## src/rtl/serial_adder_pkg.sv

```systemverilog
// serial_adder_pkg
//   Shared definitions for the bit-serial adder:
//     - state_t       : FSM encoding (IDLE=0, SHIFT=1)
//     - WIDTH_MIN/MAX : legal operand width range
//     - clog2_min1()  : counter sizing, never narrower than one bit
package serial_adder_pkg;

    typedef enum logic {
        IDLE  = 1'b0,
        SHIFT = 1'b1
    } state_t;

    localparam int WIDTH_MIN = 1;
    localparam int WIDTH_MAX = 32;

    // ceil(log2(v)), clamped to 1 so a WIDTH=1 adder still gets a real counter bit.
    function automatic int clog2_min1(input int v);
        int r;
        r = 0;
        for (int i = 0; i < 32; i++) begin
            if ((64'd1 << i) < 64'(v)) r = i + 1;
        end
        return (r < 1) ? 1 : r;
    endfunction

endpackage

```

## src/rtl/serial_adder_fulladder.sv

```systemverilog
// serial_adder_fulladder
//   Single-bit full adder cell.
//   Ports:
//     a, b, ci : addend bits and carry-in
//     s        : sum bit
//     co       : carry-out
module serial_adder_fulladder (
    input  logic a,
    input  logic b,
    input  logic ci,
    output logic s,
    output logic co
);

    assign s  = a ^ b ^ ci;
    assign co = (a & b) | (ci & (a ^ b));

endmodule

```

## src/rtl/serial_adder.sv

```systemverilog
// serial_adder
//   Bit-serial WIDTH-bit adder. Operands are captured on an accepted start,
//   then one bit per clock (LSB first) goes through the full adder cell with
//   the carry held in a flop. {cout,sum} = a + b + cin, valid with the
//   one-cycle done pulse after WIDTH shift edges.
//   Ports:
//     clk, rst_n    : clock, asynchronous active-low reset
//     start         : request an add (only sampled while idle)
//     a, b, cin     : operands and carry-in, captured on the start edge
//     busy          : add in progress
//     done          : one-cycle completion pulse
//     sum, cout     : registered result, held until the next completion
module serial_adder
    import serial_adder_pkg::*;
#(
    parameter int WIDTH = 8
) (
    input  logic             clk,
    input  logic             rst_n,
    input  logic             start,
    input  logic [WIDTH-1:0] a,
    input  logic [WIDTH-1:0] b,
    input  logic             cin,
    output logic             busy,
    output logic             done,
    output logic [WIDTH-1:0] sum,
    output logic             cout
);

    localparam int            CW   = clog2_min1(WIDTH);
    localparam logic [CW-1:0] LAST = CW'(WIDTH - 1);

    state_t           state, state_nxt;
    logic [WIDTH-1:0] a_sr, b_sr, psum, psum_nxt;
    logic             carry;
    logic [CW-1:0]    cnt;
    logic             fa_s, fa_co;
    logic             load, step, last;

    serial_adder_fulladder u_fa (
        .a  (a_sr[0]),
        .b  (b_sr[0]),
        .ci (carry),
        .s  (fa_s),
        .co (fa_co)
    );

    // Partial sum shifts right; the new bit enters at the MSB so that after
    // WIDTH steps the LSB-first stream lands in natural bit order.
    always_comb begin
        psum_nxt            = psum >> 1;
        psum_nxt[WIDTH-1]   = fa_s;
    end

    always_ff @(posedge clk or negedge rst_n) begin
        if (!rst_n) state <= IDLE;
        else        state <= state_nxt;
    end

    always_comb begin
        state_nxt = state;
        load      = 1'b0;
        step      = 1'b0;
        last      = 1'b0;
        case (state)
            IDLE: begin
                if (start) begin
                    load      = 1'b1;
                    state_nxt = SHIFT;
                end
            end
            SHIFT: begin
                step = 1'b1;
                if (cnt == LAST) begin
                    last      = 1'b1;
                    state_nxt = IDLE;
                end
            end
        endcase
    end

    assign busy = (state == SHIFT);

    always_ff @(posedge clk or negedge rst_n) begin
        if (!rst_n) begin
            a_sr  <= '0;
            b_sr  <= '0;
            psum  <= '0;
            carry <= 1'b0;
            cnt   <= '0;
        end else if (load) begin
            a_sr  <= a;
            b_sr  <= b;
            carry <= cin;
            cnt   <= '0;
        end else if (step) begin
            a_sr  <= a_sr >> 1;
            b_sr  <= b_sr >> 1;
            psum  <= psum_nxt;
            carry <= fa_co;
            cnt   <= cnt + CW'(1);
        end
    end

    // Result registers only move on completion, so a new add started in the
    // done cycle leaves the previous result visible until it finishes.
    always_ff @(posedge clk or negedge rst_n) begin
        if (!rst_n) begin
            sum  <= '0;
            cout <= 1'b0;
            done <= 1'b0;
        end else begin
            done <= last;
            if (last) begin
                sum  <= psum_nxt;
                cout <= fa_co;
            end
        end
    end

endmodule

```

## config.mk

```make
export PLATFORM = ihp-sg13g2
export DESIGN_NAME = serial_adder
export DESIGN_NICKNAME = d
export VERILOG_FILES = /design/src/rtl/serial_adder_pkg.sv /design/src/rtl/serial_adder_fulladder.sv /design/src/rtl/serial_adder.sv
export SDC_FILE = /design/constraint.sdc
export NUM_CORES = 1
export LEC_CHECK = 0
export BUFFER_PORTS_ARGS = -buffer_cell sg13g2_buf_2
export CORE_AREA = 35 35 100 134
export DETAILED_ROUTE_END_ITERATION = 8
export DIE_AREA = 0 0 135 169
export PLACE_DENSITY_LB_ADDON = 0.25
export REMOVE_ABC_BUFFERS = 1
export SLEW_MARGIN = 20
export SYNTH_ARGS = -nofsm -noshare
export SYNTH_HDL_FRONTEND = slang
export SYNTH_SLANG_ARGS = --single-unit
```

## constraint.sdc

```tcl
create_clock -name clk -period 0.9 [get_ports clk]
set_input_delay 0.18 -clock clk [delete_from_list [all_inputs] [get_ports clk]]
set_output_delay 0.18 -clock clk [all_outputs]
set_load 0.01 [all_outputs]
```

==> results of run 1 <==
## layout by cell type (no fill, tap or decap), drive strengths merged
master	instances
buf	63
dfrbpq	38
o21ai	20
nand2	19
a21oi	18
mux2	16
nor2b	15
inv	5
a21o	2
nor2	2
nand4	2
xnor2	2
nand2b	2
## worst max-delay path, delay by kind of cell (launching register included)
family	cells	cell delay [ns]
buffers and inverters	2	0.35
muxes	1	0.19
DFF	1	0.21
## per-layer routing
layer,vias up,wire length [µm]
Metal5,-,0
Metal4,0,99
Metal3,19,2390
Metal2,523,2750
Metal1,646,-
## repair_timing
| action | 4_1_cts | 5_1_grt |
|---|---|---|
| setup endpoints to repair | 1 | 5 |
| resized for setup | 1 | 1 |
| pin swaps | 0 | 1 |
| setup buffers | 0 | 1 |
## cell type report
class,instances,area [µm²]
timing repair buffer,54,474
sequential,38,1860
clock buffer,9,131
fill,351,2610
clock inverter,2,10.9
multi-input combinational,98,1020
inverter,3,16.3
## worst paths after layout
check / start / endpoint / slack, ns / cells after the start
worst min register to register: b_sr[1] / b_sr[0] / 0.28 / 2
worst min-delay path: a[7] / a_sr[7] / 0.14 / 3
min in group asynchronous: rst_n / cnt[1] / 0.20 / 1
worst max-delay path: busy / psum[7] / 0.03 / 3
max in group asynchronous: rst_n / b_sr[2] / 0.43 / 2
worst max register to register: busy / psum[7] / 0.03 / 3
## power groups by stage
stage          Sequential [µW]  Clock, µW  Combinational, µW
2_1_floorplan             3560          0                665
3_3_place_gp              3450          0               1230
3_5_place_dp              3470          0               1280
4_1_cts                   3440        773               1290
5_1_grt                   3490        837               1420
6_report                  3430        733               1280
## cell families after synthesis
group	synth area share
compound gates	0.123
simple gates	0.109
mux	0.0967
xor+xnor	0.00967
buf+inv	0.0405
flops	0.620
## stage by stage
stage	power (µW)	hold slack, ns	util	std cells	worst slack [ns]
finish	5450	0.141	0.573	204	0.0310
CTS	5510	0.122	0.571	203	0.0344
floorplan	4220	0.260	-	139	-0.801
detailed placement	4760	0.277	0.548	192	0.0527
global route	5740	0.114	0.573	204	0.00123
global placement	4680	0.266	0.548	192	0.103
## Yosys cell counts
master / number
sg13g2_dfrbpq_1: 38
sg13g2_o21ai_1: 20
sg13g2_nand2_1: 19
sg13g2_a21oi_1: 18
sg13g2_mux2_1: 16
sg13g2_nor2b_1: 15
sg13g2_buf_2: 5
sg13g2_buf_1: 3
sg13g2_inv_1: 3
sg13g2_a21o_1: 2
sg13g2_nand2b_1: 2
sg13g2_nand4_1: 2
sg13g2_nor2_1: 2
sg13g2_xnor2_1: 2
sg13g2_buf_4: 1
sg13g2_buf_8: 1
## sequential cells by signal (all words and copies together) (netlist names)
| signal | cells |
|---|---|
| a_sr | 8 |
| b_sr | 8 |
| busy | 1 |
| carry | 1 |
| cnt | 3 |
| cout | 1 |
| done | 1 |
| psum | 7 |
| sum | 8 |
==> flow_results.xml, run 1 <==
<?xml version="1.0" encoding="UTF-8"?>
<metrics>
  <group name="synthesis">
    <metric name="yosysWarnings" unit="">1</metric>
    <metric name="synth.ff_latch_count" unit="">38</metric>
    <metric name="mappedNetlistArea" unit="µm²">3000</metric>
    <metric name="yosys.area.top_type_share" unit="">0.620</metric>
    <metric name="synthDistinctLibCells" unit="">16</metric>
    <metric name="ys_seq_area_frac" unit="">0.620</metric>
    <metric name="synthCells" unit="">149</metric>
    <metric name="syn-mean-instance-area" unit="µm²">20.1</metric>
    <metric name="synth_area_leaders" unit="">sg13g2_dfrbpq_1 (62%), sg13g2_mux2_1 (9.7%), sg13g2_o21ai_1 (6.0%)</metric>
    <metric name="synth_area_leader_cell" unit="">sg13g2_dfrbpq_1</metric>
  </group>
  <group name="detailed_routing">
    <metric name="wirelength" unit="µm">5240</metric>
    <metric name="detail-route-antenna-nets" unit="">0</metric>
    <metric name="detailedRoute.firstPassIterationCount" unit="">4</metric>
    <metric name="drc" unit="">0</metric>
    <metric name="avgViaCountPerCell" unit="">5.82</metric>
    <metric name="route.vias.total" unit="">1188</metric>
    <metric name="detail_route.wl_per_cell" unit="µm">25.7</metric>
    <metric name="initialDrtViolationCount" unit="">68</metric>
  </group>
  <group name="clock_tree">
    <metric name="clock_latency" unit="ns">0.22</metric>
    <metric name="clock_sink_count" unit="">38</metric>
    <metric name="cts_max_path_buffers" unit="">2</metric>
    <metric name="clkSlewWorstSetupHoldPaths" unit="ns">0.04</metric>
    <metric name="clk_root_buffer_cell" unit="">sg13g2_buf_4</metric>
    <metric name="cts.hold.buffers_added" unit="">0</metric>
    <metric name="htreeDepth" unit="">3</metric>
    <metric name="cts-buffers-inserted" unit="">9</metric>
    <metric name="cts_tree" unit="">done</metric>
  </group>
  <group name="die">
    <metric name="row_count" unit="">25</metric>
    <metric name="boundaryPins" unit="">31</metric>
    <metric name="die_w" unit="µm">135</metric>
    <metric name="nWellTaps" unit="">0</metric>
    <metric name="die_y" unit="µm">169</metric>
    <metric name="floorplan.initialDensity" unit="">0.490</metric>
    <metric name="coreArea" unit="µm²">6120</metric>
    <metric name="fp.dieArea" unit="µm²">22800</metric>
  </group>
  <group name="critical_path">
    <metric name="path_cells" unit="">buf_2, buf_1, mux2_1</metric>
    <metric name="worst_ep_arrival_time" unit="ns">0.97</metric>
    <metric name="crit_path_max_fanout" unit="">8</metric>
    <metric name="timing_worst_setup_path_type" unit="">flip-flop to flip-flop</metric>
    <metric name="kind_of_start_point_of_the_critical_path" unit="">flip-flop</metric>
    <metric name="timing.critical_path.slowest_stage_cell" unit="">sg13g2_dfrbpq_1</metric>
    <metric name="maximum_cell_stage_delay_along_the_critical_path" unit="ns">0.21</metric>
    <metric name="end_kind" unit="">flip-flop</metric>
    <metric name="cp_data_required_time" unit="ns">1.00</metric>
  </group>
  <group name="place">
    <metric name="hpwlAfterDp" unit="µm">4180</metric>
    <metric name="post_dp_cell_area" unit="µm²">3350</metric>
    <metric name="io_buffers" unit="">30</metric>
    <metric name="routability_congestion_estimate_from_global_placement" unit="">0.507</metric>
  </group>
  <group name="grt">
    <metric name="metal3_usage" unit="">0.0548</metric>
    <metric name="grt_overflow_total" unit="">0</metric>
    <metric name="gr-usage-metal4" unit="">0</metric>
    <metric name="global_route.usage.total" unit="">0.0329</metric>
    <metric name="grt_antenna_before_repair" unit="">0</metric>
    <metric name="wire_length_of_the_first_global_routing_pass" unit="µm">7920</metric>
    <metric name="grt_use_metal2" unit="">0.0788</metric>
    <metric name="top_usage_layer" unit="">Metal2</metric>
    <metric name="grt_pass1_vias" unit="">1210</metric>
    <metric name="grt_max_degree" unit="">9</metric>
  </group>
  <group name="layout">
    <metric name="area_growth" unit="%">17.0</metric>
    <metric name="insertedDiodeCount" unit="">0</metric>
    <metric name="fin_nets" unit="">224</metric>
    <metric name="final_instance_area" unit="µm²">3510</metric>
    <metric name="drive_above_1_share" unit="">0.221</metric>
  </group>
  <group name="timing">
    <metric name="tightest_slew" unit="ns">0.205</metric>
    <metric name="setup_total_negative_slack" unit="ns">0</metric>
    <metric name="hold_viol" unit="">0</metric>
    <metric name="slew-limit-headroom" unit="">0.918</metric>
    <metric name="min_period_over_period" unit="">0.966</metric>
    <metric name="timing.clock.skew" unit="ns">0.00308</metric>
    <metric name="timing.final.max_slew_violations" unit="">0</metric>
    <metric name="pins_over_their_fanout_limit" unit="">0</metric>
    <metric name="period_minus_slack" unit="ns">0.869</metric>
    <metric name="timing.final.setup_violations" unit="">0</metric>
    <metric name="rsz0062_at_grt" unit="">false</metric>
    <metric name="max_freq" unit="MHz">1150</metric>
  </group>
  <group name="pwr">
    <metric name="cellPowerDensity" unit="nW/µm²">1550</metric>
    <metric name="vdd.ir_drop.worst" unit="mV">15.4</metric>
    <metric name="seq_power_share" unit="">0.630</metric>
    <metric name="power_switching_share" unit="">0.214</metric>
    <metric name="power_report.internal_total" unit="µW">4280</metric>
    <metric name="comb_power_share" unit="">0.235</metric>
    <metric name="switchingPower" unit="µW">1170</metric>
    <metric name="pwr-share-clk" unit="">0.135</metric>
    <metric name="total_leakage_power" unit="µW">0.178</metric>
  </group>
  <group name="min_path">
    <metric name="holdCritPathClass" unit="">input port to flip-flop</metric>
  </group>
  <group name="status">
    <metric name="status" unit="">finished, final reports clean</metric>
  </group>
  <group name="flow_run">
    <metric name="max_cap_viol_count" unit="">0</metric>
  </group>
</metrics>
(Power assumes the default switching activity.)
==> inputs of run 2 (changes only) <==
==> constraint.sdc (replaced) <==
create_clock -name clk -period 1.05 [get_ports clk]
set_input_delay 0.21 -clock clk [delete_from_list [all_inputs] [get_ports clk]]
set_output_delay 0.21 -clock clk [all_outputs]
set_load 0.01 [all_outputs]
==> flow_results.xml, run 2 (synthesis gave the netlist of run 1 again) <==
<?xml version="1.0" encoding="UTF-8"?>
<metrics>
  <group name="status">
    <metric name="status" unit="">finished, final reports clean</metric>
  </group>
  <group name="timing">
    <metric name="timing.clock.skew" unit="ns">0.00343</metric>
    <metric name="period_minus_slack" unit="ns">0.979</metric>
    <metric name="slew-limit-headroom" unit="">0.909</metric>
    <metric name="timing.final.setup_violations" unit="">0</metric>
    <metric name="max_freq" unit="MHz">1020</metric>
    <metric name="final_critical_path_setup_slack" unit="ns">0.0706</metric>
    <metric name="hold_viol" unit="">0</metric>
    <metric name="pins_over_their_fanout_limit" unit="">0</metric>
    <metric name="tightest_slew" unit="ns">0.227</metric>
    <metric name="timing.final.max_slew_violations" unit="">0</metric>
    <metric name="rsz0062_at_grt" unit="">false</metric>
    <metric name="min_period_over_period" unit="">0.933</metric>
  </group>
  <group name="grt">
    <metric name="grt_pass1_vias" unit="">1261</metric>
    <metric name="grt_max_degree" unit="">9</metric>
    <metric name="wire_length_of_the_first_global_routing_pass" unit="µm">7880</metric>
    <metric name="global_route.usage.total" unit="">0.0323</metric>
    <metric name="grt_overflow_total" unit="">0</metric>
    <metric name="grt_antenna_before_repair" unit="">0</metric>
  </group>
  <group name="die">
    <metric name="coreArea" unit="µm²">6120</metric>
    <metric name="die_y" unit="µm">169</metric>
    <metric name="die_w" unit="µm">135</metric>
    <metric name="boundaryPins" unit="">31</metric>
    <metric name="floorplan.initialDensity" unit="">0.490</metric>
    <metric name="fp.dieArea" unit="µm²">22800</metric>
    <metric name="row_count" unit="">25</metric>
    <metric name="nWellTaps" unit="">0</metric>
  </group>
  <group name="place">
    <metric name="io_buffers" unit="">30</metric>
    <metric name="routability_congestion_estimate_from_global_placement" unit="">0.510</metric>
    <metric name="dp_cells" unit="">191</metric>
    <metric name="hpwlAfterDp" unit="µm">4100</metric>
    <metric name="post_dp_cell_area" unit="µm²">3340</metric>
    <metric name="post-place-ws" unit="ns">0.132</metric>
  </group>
  <group name="pwr">
    <metric name="vdd.ir_drop.worst" unit="mV">15.4</metric>
    <metric name="cellPowerDensity" unit="nW/µm²">1330</metric>
    <metric name="total_leakage_power" unit="µW">0.185</metric>
    <metric name="post-layout-total-power" unit="µW">4630</metric>
  </group>
  <group name="detailed_routing">
    <metric name="detail_route.wl_per_cell" unit="µm">25.3</metric>
    <metric name="wirelength" unit="µm">5120</metric>
    <metric name="drc" unit="">0</metric>
    <metric name="avgViaCountPerCell" unit="">5.75</metric>
    <metric name="detail-route-antenna-nets" unit="">0</metric>
    <metric name="initialDrtViolationCount" unit="">57</metric>
    <metric name="detailedRoute.firstPassIterationCount" unit="">4</metric>
    <metric name="route.vias.total" unit="">1162</metric>
  </group>
  <group name="layout">
    <metric name="area_growth" unit="%">16.0</metric>
    <metric name="top_regs" unit="">a_sr: 8 flops, b_sr: 8 flops, sum: 8 flops</metric>
    <metric name="final_core_util" unit="">0.569</metric>
    <metric name="mostFrequentLayoutCell" unit="">sg13g2_dfrbpq_1</metric>
    <metric name="finalNonFillerCells" unit="">202</metric>
    <metric name="multi_input_comb_area" unit="µm²">1020</metric>
    <metric name="num-fill-cells" unit="">329</metric>
    <metric name="insertedDiodeCount" unit="">0</metric>
    <metric name="ff_latch_area" unit="µm²">1860</metric>
    <metric name="most-common-layout-cells" unit="">sg13g2_dfrbpq_1 (37), sg13g2_buf_2 (32), sg13g2_o21ai_1 (20)</metric>
    <metric name="fin_nets" unit="">222</metric>
    <metric name="drive_above_1_share" unit="">0.213</metric>
    <metric name="final_instance_area" unit="µm²">3480</metric>
  </group>
  <group name="clock_tree">
    <metric name="cts.hold.buffers_added" unit="">0</metric>
    <metric name="clk_root_buffer_cell" unit="">sg13g2_buf_4</metric>
    <metric name="clock_sink_count" unit="">38</metric>
    <metric name="clock_latency" unit="ns">0.22</metric>
    <metric name="clkSlewWorstSetupHoldPaths" unit="ns">0.04</metric>
    <metric name="cts-buffers-inserted" unit="">9</metric>
    <metric name="cts_max_path_buffers" unit="">2</metric>
    <metric name="htreeDepth" unit="">3</metric>
    <metric name="cts_tree" unit="">done</metric>
    <metric name="postCtsSetupBuffers" unit="">0</metric>
  </group>
  <group name="critical_path">
    <metric name="timing_worst_setup_path_type" unit="">flip-flop to output pin</metric>
    <metric name="end_kind" unit="">output pin</metric>
    <metric name="cp_data_required_time" unit="ns">0.84</metric>
    <metric name="timing.critical_path.slowest_stage_cell" unit="">sg13g2_dfrbpq_2</metric>
    <metric name="timing.critical_path.mode_cell" unit="">sg13g2_buf_2</metric>
    <metric name="maximum_cell_stage_delay_along_the_critical_path" unit="ns">0.21</metric>
    <metric name="kind_of_start_point_of_the_critical_path" unit="">flip-flop</metric>
    <metric name="crit_path_max_fanout" unit="">6</metric>
    <metric name="path_cells" unit="">buf_2, buf_1, buf_2</metric>
    <metric name="worst_ep_arrival_time" unit="ns">0.77</metric>
  </group>
  <group name="flow_run">
    <metric name="max_cap_viol_count" unit="">0</metric>
  </group>
  <group name="min_path">
    <metric name="holdCritPathClass" unit="">input port to flip-flop</metric>
  </group>
</metrics>
[run 2: worst paths after layout]
kind                         start       to  slack [ns]  cells past startpoint
setup / recovery              busy     busy        0.07                      3
hold / removal                b[7]  b_sr[7]        0.17                      3
setup reg to reg            cnt[0]   sum[6]        0.16                      4
hold reg to reg            a_sr[5]  a_sr[4]        0.29                      2
max in group asynchronous    rst_n  a_sr[7]        0.53                      2
min in group asynchronous    rst_n   cnt[0]        0.23                      1
[run 2: layout make-up]
| class | count | share of cell area |
|---|---|---|
| Inverter | 3 | 0.00469 |
| Clock buffer | 9 | 0.0375 |
| Timing Repair Buffer | 52 | 0.127 |
| Sequential cell | 38 | 0.535 |
| Multi-Input combinational cell | 98 | 0.292 |
| Clock inverter | 2 | 0.00313 |
[run 2: worst max-delay path: cells and delay by family, from the launching register on]
family | cells | cell delay, ns
buf+inv | 3 | 0.34
flops | 1 | 0.21
[run 2: where the power goes]
group / switching, µW / internal [µW]
registers: 219 / 2750
clock network: 304 / 319
logic: 466 / 571
[run 2: stage by stage]
step | TNS [ns] | hold slack (ns)
after global routing | 0 | 0.160
after CTS | 0 | 0.156
after floorplan | -6.42 | 0.260
final | 0 | 0.165
after global placement | 0 | 0.266
after detailed placement | 0 | 0.275
[run 2: timing repair]
item,in CTS,in global routing
setup endpoints to repair,1,1
endpoints found under the hold margin,0,0
cloned,0,0
gates resized for setup,1,1
[run 2: layer usage]
layer,wire (µm),vias to the layer above,track usage
Metal5,0,-,0
Metal4,42,0,0
Metal3,2320,20,0.0536
Metal2,2760,501,0.0778
Metal1,-,641,-
==> inputs of run 3 (changes only) <==
--- a/config.mk
+++ b/config.mk
@@ -7,6 +7,7 @@
 export LEC_CHECK = 0
 export BUFFER_PORTS_ARGS = -buffer_cell sg13g2_buf_2
 export CORE_AREA = 35 35 100 134
+export CTS_BUF_LIST = sg13g2_buf_8
 export DETAILED_ROUTE_END_ITERATION = 8
 export DIE_AREA = 0 0 135 169
 export PLACE_DENSITY_LB_ADDON = 0.25
==> flow_results.xml, run 3 (synthesis gave the netlist of run 1 again) <==
<?xml version="1.0" encoding="UTF-8"?>
<metrics>
  <group name="detailed_routing">
    <metric name="wirelength" unit="µm">5180</metric>
    <metric name="route.layer.metal2.wl" unit="µm">2780</metric>
    <metric name="avgViaCountPerCell" unit="">5.82</metric>
    <metric name="detail-route-antenna-nets" unit="">0</metric>
    <metric name="route.vias.total" unit="">1175</metric>
    <metric name="detailedRoute.firstPassIterationCount" unit="">4</metric>
    <metric name="detail_route.wl_per_cell" unit="µm">25.6</metric>
    <metric name="metal3_length" unit="µm">2330</metric>
    <metric name="drc" unit="">0</metric>
    <metric name="initialDrtViolationCount" unit="">69</metric>
    <metric name="metal4_length" unit="µm">65</metric>
  </group>
  <group name="grt">
    <metric name="grt_max_degree" unit="">9</metric>
    <metric name="grt_overflow_total" unit="">0</metric>
    <metric name="grt_antenna_before_repair" unit="">0</metric>
    <metric name="global_route.usage.total" unit="">0.0328</metric>
    <metric name="wire_length_of_the_first_global_routing_pass" unit="µm">8000</metric>
    <metric name="grt_pass1_vias" unit="">1269</metric>
  </group>
  <group name="timing">
    <metric name="min_period_over_period" unit="">0.914</metric>
    <metric name="period_minus_slack" unit="ns">0.960</metric>
    <metric name="rsz0062_at_grt" unit="">false</metric>
    <metric name="timing.final.setup_violations" unit="">0</metric>
    <metric name="pins_over_their_fanout_limit" unit="">0</metric>
    <metric name="timing.clock.skew" unit="ns">0.00201</metric>
    <metric name="timing.final.max_slew_violations" unit="">0</metric>
    <metric name="finalHoldWorstSlack" unit="ns">0.220</metric>
    <metric name="max_freq" unit="MHz">1040</metric>
    <metric name="slew-limit-headroom" unit="">0.911</metric>
    <metric name="tightest_slew" unit="ns">0.224</metric>
    <metric name="hold_viol" unit="">0</metric>
  </group>
  <group name="critical_path">
    <metric name="kind_of_start_point_of_the_critical_path" unit="">flip-flop</metric>
    <metric name="timing.critical_path.slowest_stage_cell" unit="">sg13g2_dfrbpq_1</metric>
    <metric name="timing_worst_setup_path_type" unit="">flip-flop to output pin</metric>
    <metric name="cp_data_required_time" unit="ns">0.84</metric>
    <metric name="worst_ep_arrival_time" unit="ns">0.75</metric>
    <metric name="crit_path_max_fanout" unit="">6</metric>
    <metric name="maximum_cell_stage_delay_along_the_critical_path" unit="ns">0.23</metric>
    <metric name="end_kind" unit="">output pin</metric>
    <metric name="timing.critical_path.mode_cell" unit="">sg13g2_buf_2</metric>
    <metric name="path_cells" unit="">buf_2, buf_1, buf_2</metric>
  </group>
  <group name="place">
    <metric name="io_buffers" unit="">30</metric>
    <metric name="post_dp_cell_area" unit="µm²">3340</metric>
    <metric name="dp_cells" unit="">191</metric>
    <metric name="hpwlAfterDp" unit="µm">4100</metric>
    <metric name="routability_congestion_estimate_from_global_placement" unit="">0.510</metric>
  </group>
  <group name="layout">
    <metric name="insertedDiodeCount" unit="">0</metric>
    <metric name="multi_input_comb_area" unit="µm²">1020</metric>
    <metric name="final_instance_area" unit="µm²">3560</metric>
    <metric name="area_growth" unit="%">18.7</metric>
    <metric name="top_regs" unit="">a_sr: 8 flops, b_sr: 8 flops, sum: 8 flops</metric>
    <metric name="finalNonFillerCells" unit="">202</metric>
    <metric name="most-common-layout-cells" unit="">sg13g2_dfrbpq_1 (38), sg13g2_buf_2 (32), sg13g2_o21ai_1 (20)</metric>
    <metric name="drive_above_1_share" unit="">0.208</metric>
    <metric name="ff_latch_area" unit="µm²">1860</metric>
    <metric name="mostFrequentLayoutCell" unit="">sg13g2_dfrbpq_1</metric>
    <metric name="num-fill-cells" unit="">321</metric>
    <metric name="fin_nets" unit="">222</metric>
  </group>
  <group name="pwr">
    <metric name="post-layout-total-power" unit="µW">5020</metric>
    <metric name="vdd.ir_drop.worst" unit="mV">15.5</metric>
    <metric name="cellPowerDensity" unit="nW/µm²">1410</metric>
    <metric name="total_leakage_power" unit="µW">0.183</metric>
  </group>
  <group name="clock_tree">
    <metric name="cts_max_path_buffers" unit="">2</metric>
    <metric name="clock_sink_count" unit="">38</metric>
    <metric name="clkSlewWorstSetupHoldPaths" unit="ns">0.03</metric>
    <metric name="postCtsSetupBuffers" unit="">0</metric>
    <metric name="clock_latency" unit="ns">0.17</metric>
    <metric name="clk_root_buffer_cell" unit="">sg13g2_buf_8</metric>
    <metric name="cts_tree" unit="">done</metric>
    <metric name="cts-buffers-inserted" unit="">9</metric>
    <metric name="htreeDepth" unit="">3</metric>
  </group>
  <group name="min_path">
    <metric name="holdCritPathClass" unit="">input port to flip-flop</metric>
  </group>
  <group name="die">
    <metric name="die_y" unit="µm">169</metric>
    <metric name="fp.dieArea" unit="µm²">22800</metric>
    <metric name="nWellTaps" unit="">0</metric>
    <metric name="row_count" unit="">25</metric>
    <metric name="boundaryPins" unit="">31</metric>
    <metric name="die_w" unit="µm">135</metric>
    <metric name="coreArea" unit="µm²">6120</metric>
    <metric name="floorplan.initialDensity" unit="">0.490</metric>
  </group>
  <group name="flow_run">
    <metric name="max_cap_viol_count" unit="">0</metric>
  </group>
  <group name="status">
    <metric name="status" unit="">finished, final reports clean</metric>
  </group>
</metrics>
run 3: cell type report:
class / count / area share
clock buffers: 9 / 0.0596
clock inverters: 2 / 0.00306
inverters: 3 / 0.00458
multi-input cells: 98 / 0.286
flip-flops and latches: 38 / 0.523
repair buffers: 52 / 0.124
run 3: worst max-delay path, delay by kind of cell, from the launching register on:
| kind | cells | cell delay (ns) |
|---|---|---|
| DFF | 1 | 0.23 |
| buffers and inverters | 3 | 0.36 |
run 3: repair_timing:
item / in CTS / in global routing
gates resized for setup: 0 / 1
endpoints found under the hold margin: 0 / 0
hold buffers: 0 / 0
endpoints found under the setup margin: 0 / 1
run 3: report_power, final:
part | internal (µW) | switching (µW)
Clock | 634 | 372
Sequential | 2760 | 219
Combinational | 571 | 467
Total | 3960 | 1060
run 3: per-stage QoR:
stage          worst slack (ns)  utilization  setup TNS, ns
6_report                 0.0904        0.582              0
5_1_grt                  0.0321        0.582              0
4_1_cts                  0.0437        0.581              0
3_5_place_dp              0.132        0.545              0
3_3_place_gp              0.186        0.545              0
2_1_floorplan            -0.651            -          -6.42
run 3: routing by layer:
metal   part of all wire  GRT usage
Metal3              0.45     0.0528
Metal5                 0          0
Metal4             0.013          0
Metal2              0.54     0.0810
run 3: path summary, 6_finish.rpt:
path	from	to	slack, ns	depth (start not counted)
hold reg to reg	a_sr[5]	a_sr[4]	0.28	2
max in group asynchronous	rst_n	a_sr[7]	0.47	2
setup / recovery	busy	busy	0.09	3
hold / removal	b[7]	b_sr[7]	0.22	3
setup reg to reg	busy	psum[7]	0.13	3
min in group asynchronous	rst_n	cnt[0]	0.28	1
